### config.mk
export PLATFORM = asap7
export DESIGN_NAME = array_gather_flat
export DESIGN_NICKNAME = d
export VERILOG_FILES = /design/src/rtl/array_gather_if.sv /design/src/rtl/array_gather.sv /design/src/flat_wrapper.sv
export SDC_FILE = /design/constraint.sdc
export NUM_CORES = 1
export LEC_CHECK = 0
export BUFFER_PORTS_ARGS = -buffer_cell BUFx4_ASAP7_75t_R
export CAP_MARGIN = 15
export CORE_AREA = 1 1 24.5 24.7
export CORNER = TC
export DETAILED_ROUTE_END_ITERATION = 12
export DIE_AREA = 0 0 25.5 25.7
export PLACE_DENSITY_LB_ADDON = 0.2
export REMOVE_ABC_BUFFERS = 1
export SYNTH_ARGS = -nofsm -noshare
export SYNTH_HDL_FRONTEND = slang
export SYNTH_SLANG_ARGS = --single-unit
### constraint.sdc
# times in ps, capacitances in fF
create_clock -name i_clk -period 360 [get_ports i_clk]
set_input_delay 36 -clock i_clk [delete_from_list [all_inputs] [get_ports i_clk]]
set_output_delay 36 -clock i_clk [all_outputs]
set_load 5 [all_outputs]
### src/rtl/array_gather_if.sv
// Handshake bundle for array_gather: four multi-lane source buses in, one merged bus out.
// The slave modport is the collector's view; master is the surrounding logic's view.
interface array_gather_if #(
  parameter int ARRAY_SIZE = 9,
  parameter int DATA_SIZE  = 16
);
  localparam int W = ARRAY_SIZE * DATA_SIZE;

  logic [W-1:0] i_d_in_1;
  logic [W-1:0] i_d_in_2;
  logic [W-1:0] i_d_in_3;
  logic [W-1:0] i_d_in_4;
  logic [3:0]   i_in_valid;
  logic [3:0]   o_in_ready;
  logic [W-1:0] o_d_out;
  logic [1:0]   o_out_sel;
  logic         o_out_valid;
  logic         i_out_ready;
  logic [15:0]  o_beat_count;

  modport slave (
    input  i_d_in_1, i_d_in_2, i_d_in_3, i_d_in_4, i_in_valid, i_out_ready,
    output o_in_ready, o_d_out, o_out_sel, o_out_valid, o_beat_count
  );

  modport master (
    output i_d_in_1, i_d_in_2, i_d_in_3, i_d_in_4, i_in_valid, i_out_ready,
    input  o_in_ready, o_d_out, o_out_sel, o_out_valid, o_beat_count
  );
endinterface

### src/rtl/array_gather.sv
// Four-to-one round-robin collector: merges four lane buses into one registered
// output beat tagged with its source index, and counts delivered beats.
module array_gather #(
  parameter int ARRAY_SIZE = 9,
  parameter int DATA_SIZE  = 16
) (
  input  logic          i_clk,
  input  logic          i_reset,
  array_gather_if.slave bus
);
  localparam int W = ARRAY_SIZE * DATA_SIZE;

  logic [W-1:0] r_d_out;
  logic [1:0]   r_out_sel;
  logic         r_out_valid;
  logic [1:0]   r_rr_ptr;
  logic [15:0]  r_beat_count;

  logic         w_load;
  logic         w_fire;
  logic [2:0]   w_pick;
  logic         w_found;
  logic [1:0]   w_idx;
  logic [3:0]   w_in_ready;
  logic [W-1:0] w_sel_data;

  // Lowest offset from ptr wins; the loop runs downward so that offset is written last.
  function automatic logic [2:0] rr_pick(input logic [3:0] valid, input logic [1:0] ptr);
    logic [2:0] res;
    logic [1:0] idx;
    res = 3'b000;
    for (int i = 3; i >= 0; i--) begin
      idx = ptr + 2'(i);
      res = valid[idx] ? {1'b1, idx} : res;
    end
    return res;
  endfunction

  assign w_load  = !r_out_valid || bus.i_out_ready;
  assign w_fire  = r_out_valid && bus.i_out_ready;
  assign w_pick  = rr_pick(bus.i_in_valid, r_rr_ptr);
  assign w_found = w_pick[2];
  assign w_idx   = w_pick[1:0];

  // Accept strobe: one-hot grant, suppressed while in reset or stalled.
  always_comb begin
    w_in_ready = 4'b0000;
    if (!i_reset && w_load && w_found) begin
      w_in_ready = 4'b0001 << w_idx;
    end else begin
      w_in_ready = 4'b0000;
    end
  end

  // Source bus selection for the granted index.
  always_comb begin
    w_sel_data = '0;
    case (w_idx)
      2'd0:    w_sel_data = bus.i_d_in_1;
      2'd1:    w_sel_data = bus.i_d_in_2;
      2'd2:    w_sel_data = bus.i_d_in_3;
      2'd3:    w_sel_data = bus.i_d_in_4;
      default: w_sel_data = '0;
    endcase
  end

  // Output register, round-robin pointer and delivered-beat counter.
  always_ff @(posedge i_clk) begin
    if (i_reset) begin
      r_d_out      <= '0;
      r_out_sel    <= 2'd0;
      r_out_valid  <= 1'b0;
      r_rr_ptr     <= 2'd0;
      r_beat_count <= 16'd0;
    end else begin
      if (w_load) begin
        if (w_found) begin
          r_d_out     <= w_sel_data;
          r_out_sel   <= w_idx;
          r_out_valid <= 1'b1;
          r_rr_ptr    <= w_idx + 2'd1;
        end else begin
          r_out_valid <= 1'b0;
        end
      end
      if (w_fire) begin
        r_beat_count <= r_beat_count + 16'd1;
      end
    end
  end

  assign bus.o_in_ready   = w_in_ready;
  assign bus.o_d_out      = r_d_out;
  assign bus.o_out_sel    = r_out_sel;
  assign bus.o_out_valid  = r_out_valid;
  assign bus.o_beat_count = r_beat_count;
endmodule
### src/flat_wrapper.sv
// flat-port wrapper written by rule: the top's interface ports become plain ports
module array_gather_flat 
#(
  parameter int ARRAY_SIZE = 9,
  parameter int DATA_SIZE  = 16
)
  (i_clk, i_reset, bus_i_d_in_1, bus_i_d_in_2, bus_i_d_in_3, bus_i_d_in_4, bus_i_in_valid, bus_i_out_ready, bus_o_in_ready, bus_o_d_out, bus_o_out_sel, bus_o_out_valid, bus_o_beat_count);
  array_gather_if #(.ARRAY_SIZE(ARRAY_SIZE), .DATA_SIZE(DATA_SIZE)) bus_i ();
  input  logic i_clk;
  input  logic i_reset;
  input wire logic [$bits(bus_i.i_d_in_1)-1:0] bus_i_d_in_1;
  input wire logic [$bits(bus_i.i_d_in_2)-1:0] bus_i_d_in_2;
  input wire logic [$bits(bus_i.i_d_in_3)-1:0] bus_i_d_in_3;
  input wire logic [$bits(bus_i.i_d_in_4)-1:0] bus_i_d_in_4;
  input wire logic [$bits(bus_i.i_in_valid)-1:0] bus_i_in_valid;
  input wire logic [$bits(bus_i.i_out_ready)-1:0] bus_i_out_ready;
  output wire logic [$bits(bus_i.o_in_ready)-1:0] bus_o_in_ready;
  output wire logic [$bits(bus_i.o_d_out)-1:0] bus_o_d_out;
  output wire logic [$bits(bus_i.o_out_sel)-1:0] bus_o_out_sel;
  output wire logic [$bits(bus_i.o_out_valid)-1:0] bus_o_out_valid;
  output wire logic [$bits(bus_i.o_beat_count)-1:0] bus_o_beat_count;
  assign bus_i.i_d_in_1 = bus_i_d_in_1;
  assign bus_i.i_d_in_2 = bus_i_d_in_2;
  assign bus_i.i_d_in_3 = bus_i_d_in_3;
  assign bus_i.i_d_in_4 = bus_i_d_in_4;
  assign bus_i.i_in_valid = bus_i_in_valid;
  assign bus_i.i_out_ready = bus_i_out_ready;
  assign bus_o_in_ready = bus_i.o_in_ready;
  assign bus_o_d_out = bus_i.o_d_out;
  assign bus_o_out_sel = bus_i.o_out_sel;
  assign bus_o_out_valid = bus_i.o_out_valid;
  assign bus_o_beat_count = bus_i.o_beat_count;
  array_gather #(.ARRAY_SIZE(ARRAY_SIZE), .DATA_SIZE(DATA_SIZE)) u_core (.i_clk(i_clk), .i_reset(i_reset), .bus(bus_i));
endmodule
==> results of run 1 <==
[stage by stage]
step | instance area, sq um | util
3_5_place_dp | 244 | 0.443
4_1_cts | 265 | 0.481
5_1_grt | 268 | 0.486
6_report | 268 | 0.486
2_1_floorplan | 153 | -
3_3_place_gp | 244 | 0.443
[report_power, final]
group / internal, W / leakage, nW / switching, W / total [W]
Clock: 0.000406 / 12.1 / 0.000294 / 0.000700
Combinational: 0.000614 / 221 / 0.000548 / 0.00116
Sequential: 0.000672 / 37.2 / 0.0000223 / 0.000695
Total: 0.00169 / 270 / 0.000865 / 0.00256
[cell families (layout without fill, tap and decap cells)]
family,after synthesis,after routing
buffers and inverters,382,1200
AND/OR/NAND/NOR,48,48
flip-flops,165,165
AO/OA/AOI/OAI,751,751
XOR/XNOR,7,7
[placed cells by master (no fill, tap or decap), types with 2 or more instances in the layout]
cell and instances:
BUFx2_ASAP7_75t_R 142, OA21x2_ASAP7_75t_R 4, OR3x1_ASAP7_75t_R 6, NAND2x1_ASAP7_75t_R 6, AND3x1_ASAP7_75t_R 12, AOI211x1_ASAP7_75t_R 2, AOI21x1_ASAP7_75t_R 3, OA211x2_ASAP7_75t_R 435
OR4x1_ASAP7_75t_R 5, AO221x1_ASAP7_75t_R 144, BUFx8_ASAP7_75t_R 6, CKINVDCx5p33_ASAP7_75t_R 3, BUFx6f_ASAP7_75t_R 38, BUFx16f_ASAP7_75t_R 18, XNOR2x2_ASAP7_75t_R 7, OAI21x1_ASAP7_75t_R 8
BUFx4_ASAP7_75t_R 749, OR2x2_ASAP7_75t_R 4, BUFx10_ASAP7_75t_R 3, DFFHQNx2_ASAP7_75t_R 2, DFFHQNx1_ASAP7_75t_R 163, AO22x2_ASAP7_75t_R 2, INVx1_ASAP7_75t_R 169, BUFx3_ASAP7_75t_R 49
BUFx24_ASAP7_75t_R 2, INVx8_ASAP7_75t_R 2, BUFx4f_ASAP7_75t_R 6, INVx6_ASAP7_75t_R 5, BUFx12f_ASAP7_75t_R 5, AO21x1_ASAP7_75t_R 6, AND2x2_ASAP7_75t_R 9, AO32x1_ASAP7_75t_R 144
[Yosys cell counts (3+ instances only)]
cell / n
BUFx2_ASAP7_75t_R: 177
BUFx4f_ASAP7_75t_R: 11
AOI21x1_ASAP7_75t_R: 3
OA21x2_ASAP7_75t_R: 4
AO221x1_ASAP7_75t_R: 145
OAI21x1_ASAP7_75t_R: 8
NAND2x1_ASAP7_75t_R: 6
XNOR2x2_ASAP7_75t_R: 7
BUFx6f_ASAP7_75t_R: 10
AND2x2_ASAP7_75t_R: 10
AO32x1_ASAP7_75t_R: 144
AND3x1_ASAP7_75t_R: 13
OR2x2_ASAP7_75t_R: 4
OR3x1_ASAP7_75t_R: 6
OA211x2_ASAP7_75t_R: 435
INVx1_ASAP7_75t_R: 169
DFFHQNx1_ASAP7_75t_R: 165
AO21x1_ASAP7_75t_R: 6
BUFx3_ASAP7_75t_R: 13
OR4x1_ASAP7_75t_R: 5
[critical path, delay by kind of cell (launching register included)]
family	cells	cell delay, ps
AOI/OAI and AO/OA	5	184
buffers and inverters	3	68
DFF	1	71
[worst max path at each step]
stage	startpoint	cells past startpoint	endpoint	slack, ps
5_1_grt	u_core.r_rr_ptr[1]	7	bus_o_in_ready[0]	-5
3_3_place_gp	bus_i_in_valid[2]	7	bus_o_in_ready[1]	-0.3
4_1_cts	u_core.r_rr_ptr[1]	7	bus_o_in_ready[3]	-4
3_5_place_dp	bus_i_in_valid[2]	7	bus_o_in_ready[1]	-2
6_report	u_core.r_rr_ptr[1]	8	u_core.bus.o_d_out[2]	-3
2_1_floorplan	u_core.r_rr_ptr[1]	4	bus_o_in_ready[1]	-385
[metal layers]
layer,share of wire,track usage
M2,0.33,0.284
M3,0.42,0.241
M4,0.16,0.0791
M5,0.084,0.0737
M6,0,0
M7,0,0
[registers in the layout, indices dropped and copies added (netlist names)]
register	flops
u_core.bus.o_d_out	144
u_core.bus.o_out_sel	2
u_core.bus.o_out_valid	1
u_core.r_rr_ptr	2
u_core.bus.o_beat_count	16
[repair_timing]
item,in CTS,in global routing
endpoints found under the hold margin,106,14
setup buffers,19,10
hold buffers,128,14
gates resized for setup,23,20
cloned,6,3
setup endpoints to repair,4,82
pin swaps,4,9
[cell type report]
| cell class | instances | area, sq um |
|---|---|---|
| fillers | 2695 | 283 |
| flip-flops and latches | 165 | 48.1 |
| multi-input cells | 806 | 97.7 |
| well taps | 174 | 5.07 |
| repair buffers | 998 | 101 |
| clock inverters | 12 | 2.29 |
| inverters | 170 | 7.46 |
| clock buffers | 20 | 6.39 |
==> impl_metrics.ini, run 1 <==
[outcome]
run_status = complete, but fails checks
violations = setup timing

[timing]
fin_skew_ps = 8.73
max_clock_freq_ghz = 2.76
worst_hold_slack_ps = 2.67
worst_tran_pin_value_ps = 187
grt_setup_unrepaired = yes
number_of_max_slew_violations_in_the_final_report = 0
setup_total_negative_slack_ps = -11.6
final_hold_violating_endpoints = 0
worst_slack_ps = -2.82
fin_crit_sh = 1.01
maxSlewHeadroom = 0.415
final-setup-viol-count = 6
layout_min_cycle_time_ps = 363

[clocking]
clk_pin_slew_ps = 15
clkSinkCount = 165
ctsRootBufferMaster = BUFx8_ASAP7_75t_R
cts-buffers-inserted = 17
cts_tree = done
insertion_delay_ps = 85
clockBufferDepth = 2
cts.htree.levels = 4

[setup_path]
worstSetupEndpointType = register
reg2reg_depth = 8
regToRegSetupSlack_ps = -3
critical_path_required_ps = 435
crit_arrival_ps = 438
crit_path_frequent_cell = OA211x2_ASAP7_75t_R
cpMaxStageDelayCell = DFFHQNx2_ASAP7_75t_R
reg2reg_to = u_core.bus.o_d_out[2]
cp_slowest_stage_delay_ps = 71
crit_fanout = 52
critical_path.reg2reg.startpoint = u_core.r_rr_ptr[1]
crit_path_start_kind = register
criticalPathCategory = register to register
worstPathCellList = BUFx3 > OAI21x1 > AO221x2 > BUFx6f > BUFx12f > OA211x2 > OA211x2 > AO221x1

[synthesis]
synth_area_leader_cell = OA211x2_ASAP7_75t_R
flip_flop_and_latch_count_after_synthesis = 165
synth.cell_area_sq_um = 170
postSynthAreaPerCell_sq_um = 0.126
synthTopCellsByArea = OA211x2_ASAP7_75t_R (30%), DFFHQNx1_ASAP7_75t_R (28%), AO221x1_ASAP7_75t_R (12%), AO32x1_ASAP7_75t_R (9.9%), BUFx2_ASAP7_75t_R (7.6%)
synth_comb_area_leader = compound AO/OA/AOI/OAI gates
synth.yosys.seq_area_share = 0.283
synth_compound_gate_area_share = 0.540
synth.distinct_cells = 30
post_synth_inst_count = 1353
synth-main-ff-cell = DFFHQNx1_ASAP7_75t_R
synth_async_sr_flop_share = 0
post_synthesis_xor_xnor_area_fraction = 0.00660
adder_cell_share_of_the_synthesized_area = 0
synthesis_warning_total = 1
yosys.area.top_type_share = 0.298
synth_simple_gate_area_frac = 0.0261

[hold_path]
hold_path_origin = bus_i_d_in_4[26]
holdPathEnd = u_core.bus.o_d_out[26]
hold_path.class = input pin to register
hold_path_depth = 3

[flow_run]
max_capacitance_violation_total = 0

[power]
design_power_total_w = 0.00256
cellPowerDensity_nw_per_um2 = 9560
cellLeakagePower_nw = 270
max-vdd-ir-drop_mv = 3.88

[final_layout]
flow.area_growth_from_synthesis_pct = 57.4
final_cell_count_no_fill = 2345
drive_gt1_frac = 0.690
antenna_diode_count = 0
final_net_count = 2741

[placement]
port-buffer-count = 749
dp.final_hpwl_um = 5620
numPlacedInstances = 2138
preCtsSetupSlack_ps = -1.51
place_congestion = 0.600

[floorplanning]
fp.dieW_um = 25.5
top_level_ports = 750
coreArea_sq_um = 551
floorplan_die_area_sq_um = 655
effective_utilization_at_floorplan = 0.309
chipHeight_um = 25.7
num_rows = 87

[route]
avgViaCountPerCell = 8.51
m2_wire_length_um = 2600
ant_nets = 0
detailedRoute.firstIterationViolations = 815
drt_first_pass_iters = 5
drc_errors = 0
routed-wl-m4_um = 1290
m3RoutedLength_um = 3330
num_vias = 19948
drt-wirelength-per-cell_um = 3.36
drt-total-wl_um = 7880

[grt]
global_route_wire_length_before_repair_um = 11000
grt.total_usage = 0.136
grt_start_max_net_pins = 93
grt_overflow = 0
number_of_global_route_vias_before_repair = 17819
No activity file was read; power rests on OpenSTA's default activity.
==> run 2, diff against run 1 <==
==> constraint.sdc (replaced) <==
# times in ps, capacitances in fF
create_clock -name i_clk -period 360 [get_ports i_clk]
set_input_delay 54 -clock i_clk [delete_from_list [all_inputs] [get_ports i_clk]]
set_output_delay 54 -clock i_clk [all_outputs]
set_load 5 [all_outputs]
==> run 2 against run 1 <==
  * Clock skew is 16 ps higher
  * Combinational power barely moved
  * The run still ends with setup timing unresolved
  * Critical path depth is 2 lower
  * Global-route usage is essentially flat
  * Sequential cell count unchanged
  * Maximum frequency decreased by 3.5%
  * Clock power shrank 3.3%
  * Final cell count is 4.8% lower
  * Die area unchanged
  * Sequential share of layout area increased by 0.36 points
==> impl_metrics.ini, run 2 (same netlist as run 1, synthesis figures left out) <==
[floorplanning]
top_level_ports = 750
coreArea_sq_um = 551
num_rows = 87
effective_utilization_at_floorplan = 0.309
floorplan_die_area_sq_um = 655
chipHeight_um = 25.7
fp.dieW_um = 25.5

[final_layout]
ff_latch_area_sq_um = 48.1
flow.area_growth_from_synthesis_pct = 54.3
multi_input_area_sq_um = 97.8
antenna_diode_count = 0
layout_common_cells = BUFx4_ASAP7_75t_R (747), OA211x2_ASAP7_75t_R (435), INVx1_ASAP7_75t_R (169)
mostFrequentLayoutCell = BUFx4_ASAP7_75t_R
drive_gt1_frac = 0.674
layout.filler_cells = 2750
final_net_count = 2629
final_area_sq_um = 262
largest_register_ff_count = 144

[setup_path]
cpMaxStageDelayCell = DFFHQNx1_ASAP7_75t_R
worstPathCellList = BUFx3 > OA211x2 > OAI21x1 > BUFx6f > AND3x1 > BUFx6f
crit_arrival_ps = 322
crit_fanout = 5
worstSetupEndpointType = output pin
crit_path_frequent_cell = BUFx6f_ASAP7_75t_R
timing.critical_path.buf_inv = 3
crit_path_start_kind = register
criticalPathCategory = register to output pin
critical_path_required_ps = 306
cp_slowest_stage_delay_ps = 66
crit_family = buffers and inverters

[route]
num_vias = 19184
ant_nets = 0
drt-total-wl_um = 7810
avgViaCountPerCell = 8.59
m3RoutedLength_um = 3280
drt-wirelength-per-cell_um = 3.50
drt_first_pass_iters = 5
drc_errors = 0
routed-wl-m4_um = 1380
detailedRoute.firstIterationViolations = 825
m2_wire_length_um = 2530

[outcome]
violations = setup timing
run_status = complete, but fails checks

[timing]
fin_crit_sh = 1.04
maxSlewHeadroom = 0.128
grt_setup_unrepaired = yes
worst_slack_ps = -16.0
number_of_max_slew_violations_in_the_final_report = 0
final-setup-viol-count = 3
final_hold_violating_endpoints = 0
worst_hold_slack_ps = 5.15
layout_min_cycle_time_ps = 376
worst_tran_pin_value_ps = 279
fin_skew_ps = 24.8
max_clock_freq_ghz = 2.66

[power]
max-vdd-ir-drop_mv = 3.45
design_power_total_w = 0.00254
cellPowerDensity_nw_per_um2 = 9680
cellLeakagePower_nw = 268

[clocking]
cts_tree = done
ctsRootBufferMaster = BUFx8_ASAP7_75t_R
cts-buffers-inserted = 17
clockBufferDepth = 2
cts.htree.levels = 4
clkSinkCount = 165
insertion_delay_ps = 97
clk_pin_slew_ps = 17

[placement]
port-buffer-count = 749
dp.final_hpwl_um = 5780
placed_area_sq_um = 248
place_congestion = 0.611

[grt]
grt_overflow = 0
grt_start_max_net_pins = 91
number_of_global_route_vias_before_repair = 17296
grt.total_usage = 0.136
global_route_wire_length_before_repair_um = 10800

[flow_run]
max_capacitance_violation_total = 0

[hold_path]
hold_path.class = input pin to register
run 2: cell types whose count changed in the layout (fill, tap and decap cells not counted), moves of 2 or more:
cell                      delta
CKINVDCx8_ASAP7_75t_R        +2
CKINVDCx6p67_ASAP7_75t_R     +3
BUFx4f_ASAP7_75t_R           -6
BUFx16f_ASAP7_75t_R          +2
BUFx8_ASAP7_75t_R            -4
INVx6_ASAP7_75t_R            -3
BUFx3_ASAP7_75t_R           +16
BUFx24_ASAP7_75t_R           +2
BUFx6f_ASAP7_75t_R          +16
BUFx2_ASAP7_75t_R          -138
BUFx4_ASAP7_75t_R            -2
run 2: layout make-up:
type                       count  area share
sequential                   165       0.184
tap                          174      0.0193
multi-input combinational    806       0.373
timing repair buffer         886       0.361
clock buffer                  18      0.0219
clock inverter                14      0.0129
inverter                     170      0.0284
run 2: per-stage QoR:
step	util	cells	setup WS, ps	setup TNS (ps)
floorplan	-	1141	-403	-58596
global placement	0.450	2162	36.8	0
detailed placement	0.450	2162	34.5	0
CTS	0.472	2212	-8.48	-25.6
global route	0.477	2233	-28.2	-88.3
finish	0.477	2233	-16.0	-39.3
run 2: final timing paths:
path / startpoint / endpoint / slack [ps] / cells after the start
setup / recovery: u_core.r_rr_ptr[1] / bus_o_in_ready[0] / -16 / 6
hold / removal: bus_i_d_in_4[1] / u_core.bus.o_d_out[1] / 5 / 3
setup reg to reg: u_core.r_rr_ptr[1] / u_core.bus.o_d_out[51] / 8 / 8
hold reg to reg: u_core.bus.o_beat_count[12] / u_core.bus.o_beat_count[12] / 65 / 1
run 2: what timing repair did:
item,4_1_cts,5_1_grt
pin swaps,10,11
setup endpoints to repair,4,103
gates cloned,3,3
hold buffers,2,2
endpoints found under the hold margin,2,2
setup buffers,15,19
gates resized for setup,22,9
run 2: power by group:
part,internal (W),switching [W]
combinational,0.000623,0.000547
sequential,0.000671,0.0000221
clock,0.000375,0.000302
run 2: worst min-delay path: stages:
cell and delay [ps]:
BUFx4_ASAP7_75t_R 21, AO32x1_ASAP7_75t_R 19, AO221x1_ASAP7_75t_R 22
run 2: per-layer routing:
layer  track usage  share of wire  up-vias
M3           0.239           0.42     1941
M4          0.0898           0.18      463
M2           0.278           0.32     9900
M7               0              0        -
M5          0.0687          0.080        2
M6               0              0        0
M1               -              -     6878
==> run 3, diff against run 2 <==
- CORE_AREA: 1 1 24.5 24.7 -> 1 1 25 25.2
- CTS_BUF_LIST: unset -> BUFx2_ASAP7_75t_R BUFx4_ASAP7_75t_R BUFx8_ASAP7_75t_R
- DIE_AREA: 0 0 25.5 25.7 -> 0 0 26 26.2
- PLACE_DENSITY_LB_ADDON: 0.2 -> 0.15
==> run 3 against run 2 <==
  * The flow finishes with violations (slew limit, setup timing)
  * Register-to-register slack worse by 9 ps
  * Utilization shrank 2.8 points
  * Setup slack better by 15 ps
  * Global-route usage is 0.53 points lower
  * Power down 10%
  * Count of clock-buffer cells in the layout is the same
  * Via count up 0.44%
  * Sequential share of layout area up 0.33 points
  * Critical path type is now register to register
  * Largest cell class unchanged
==> impl_metrics.ini, run 3 (same netlist as run 1, synthesis figures left out) <==
[power]
power_frac_comb = 0.505
clock_power_share = 0.193
cellLeakagePower_nw = 262
cellPowerDensity_nw_per_um2 = 8870
max-vdd-ir-drop_mv = 2.72
netSwitchingPower_w = 0.000812
power.internal_w = 0.00147
seq_power_share = 0.302
power_switching_share = 0.355

[route]
ant_nets = 0
avgViaCountPerCell = 8.60
drt-total-wl_um = 7750
drc_errors = 0
drt_first_pass_iters = 5
num_vias = 19269
detailedRoute.firstIterationViolations = 790
drt-wirelength-per-cell_um = 3.46

[timing]
fin_crit_sh = 1.00
final-setup-viol-count = 2
max_clock_freq_ghz = 2.77
number_of_max_slew_violations_in_the_final_report = 28
worst_hold_slack_ps = 16.9
fin_skew_ps = 4.76
layout_min_cycle_time_ps = 361
maxSlewHeadroom = -0.0742
worst_tran_pin_value_ps = 344
grt_setup_unrepaired = yes
worst_slack_ps = -1.35
final_hold_violating_endpoints = 0

[floorplanning]
top_level_ports = 750
effective_utilization_at_floorplan = 0.296
num_rows = 89
floorplan_die_area_sq_um = 681
fp.dieW_um = 26
chipHeight_um = 26.2
coreArea_sq_um = 575

[final_layout]
layout.core_utilization = 0.448
drive_gt1_frac = 0.674
final_cell_count_no_fill = 2241
final_net_count = 2633
mostFrequentLayoutCell = BUFx4_ASAP7_75t_R
largest_register_ff_count = 144
flow.area_growth_from_synthesis_pct = 51.5
antenna_diode_count = 0
layout_common_cells = BUFx4_ASAP7_75t_R (747), OA211x2_ASAP7_75t_R (435), INVx1_ASAP7_75t_R (169)

[setup_path]
critical_path_required_ps = 425
crit_family = compound AO/OA/AOI/OAI gates
timing.critical_path.buf_inv = 4
criticalPathCategory = register to register
crit_path_start_kind = register
crit_arrival_ps = 426
cp_slowest_stage_delay_ps = 69
cpMaxStageDelayCell = DFFHQNx2_ASAP7_75t_R
crit_fanout = 73
worstSetupEndpointType = register
crit_path_frequent_cell = BUFx6f_ASAP7_75t_R
worstPathCellList = BUFx6f > OAI21x1 > OA211x2 > BUFx6f > BUFx3 > BUFx12f > AO32x1 > AO221x1

[outcome]
violations = slew limit, setup timing
run_status = complete, but fails checks

[grt]
grt_use_m2 = 0.274
use_m3 = 0.222
number_of_global_route_vias_before_repair = 17332
grt_start_max_net_pins = 109
grt-busiest-layer = M2
grt_util_m4 = 0.0859
grt_overflow = 0
global_route_wire_length_before_repair_um = 10800
grt.total_usage = 0.131

[clocking]
clkSinkCount = 165
clockBufferDepth = 2
cts_tree = done
insertion_delay_ps = 69
cts-buffers-inserted = 17
cts.htree.levels = 4
clk_pin_slew_ps = 21
ctsRootBufferMaster = BUFx8_ASAP7_75t_R

[placement]
dp.final_hpwl_um = 5900
port-buffer-count = 749
place_congestion = 0.602
numPlacedInstances = 2184

[hold_path]
hold_path.class = input pin to register

[flow_run]
max_capacitance_violation_total = 0
==> run 3: changes by cell type in the layout (fill, tap and decap cells not counted), sizes merged <==
cell / delta
INV: +7
BUF: +4
CKINVDC: -7
==> run 3: layer usage <==
metal  vias up  routed length (um)
M7           -                   0
M4         505                1250
M6           0                   0
M5           2                 709
M3        1791                3130
M1        6886                   -
M2       10085                2670
==> run 3: final timing paths <==
check	start	slack [ps]	to	cells past startpoint
worst max-delay path	u_core.r_rr_ptr[1]	-1	u_core.bus.o_d_out[91]	8
worst min-delay path	i_reset	17	u_core.bus.o_beat_count[12]	3
worst max register to register	u_core.r_rr_ptr[1]	-1	u_core.bus.o_d_out[91]	8
worst min register to register	u_core.bus.o_beat_count[12]	63	u_core.bus.o_beat_count[12]	1
==> run 3: layout make-up <==
type,instances,area [sq um]
clock buffer,18,3.15
fill,2920,317
sequential,165,48.1
tap,178,5.19
multi-input combinational,806,97.6
inverter,170,7.46
clock inverter,14,1.68
timing repair buffer,890,94.4
==> run 3: power groups by stage <==
| stage | logic [W] | clock network, W | registers (W) |
|---|---|---|---|
| global placement | 0.00112 | 0 | 0.000713 |
| floorplan | 0.000648 | 0 | 0.000711 |
| CTS | 0.00114 | 0.000448 | 0.000690 |
| detailed placement | 0.00112 | 0 | 0.000713 |
| global route | 0.00120 | 0.000466 | 0.000693 |
| finish | 0.00115 | 0.000442 | 0.000690 |
==> run 3: worst reg2reg max path: stages, from the launching register on <==
cell	delay [ps]
DFFHQNx2_ASAP7_75t_R	69
BUFx6f_ASAP7_75t_R	26
OAI21x1_ASAP7_75t_R	11
OA211x2_ASAP7_75t_R	45
BUFx6f_ASAP7_75t_R	23
BUFx3_ASAP7_75t_R	20
BUFx12f_ASAP7_75t_R	21
AO32x1_ASAP7_75t_R	110
AO221x1_ASAP7_75t_R	32
==> run 3: through the flow <==
| stage | power (W) | TNS (ps) | area, sq um | setup WS (ps) |
|---|---|---|---|---|
| after global placement | 0.00183 | -94.5 | 250 | -6.33 |
| after detailed placement | 0.00183 | -197 | 250 | -9.91 |
| after floorplan | 0.00136 | -58596 | 153 | -403 |
| after global routing | 0.00235 | -8.92 | 258 | -3.53 |
| final | 0.00228 | -1.74 | 258 | -1.35 |
| after CTS | 0.00228 | -7.35 | 256 | -7.35 |
==> run 3: timing repair <==
item / 4_1_cts / 5_1_grt
setup endpoints to repair: 4 / 27
gates cloned: 1 / 3
setup buffers: 14 / 10
gates resized for setup: 8 / 12
endpoints found under the hold margin: 1 / 0
pin swaps: 3 / 12
hold buffers: 1 / 0
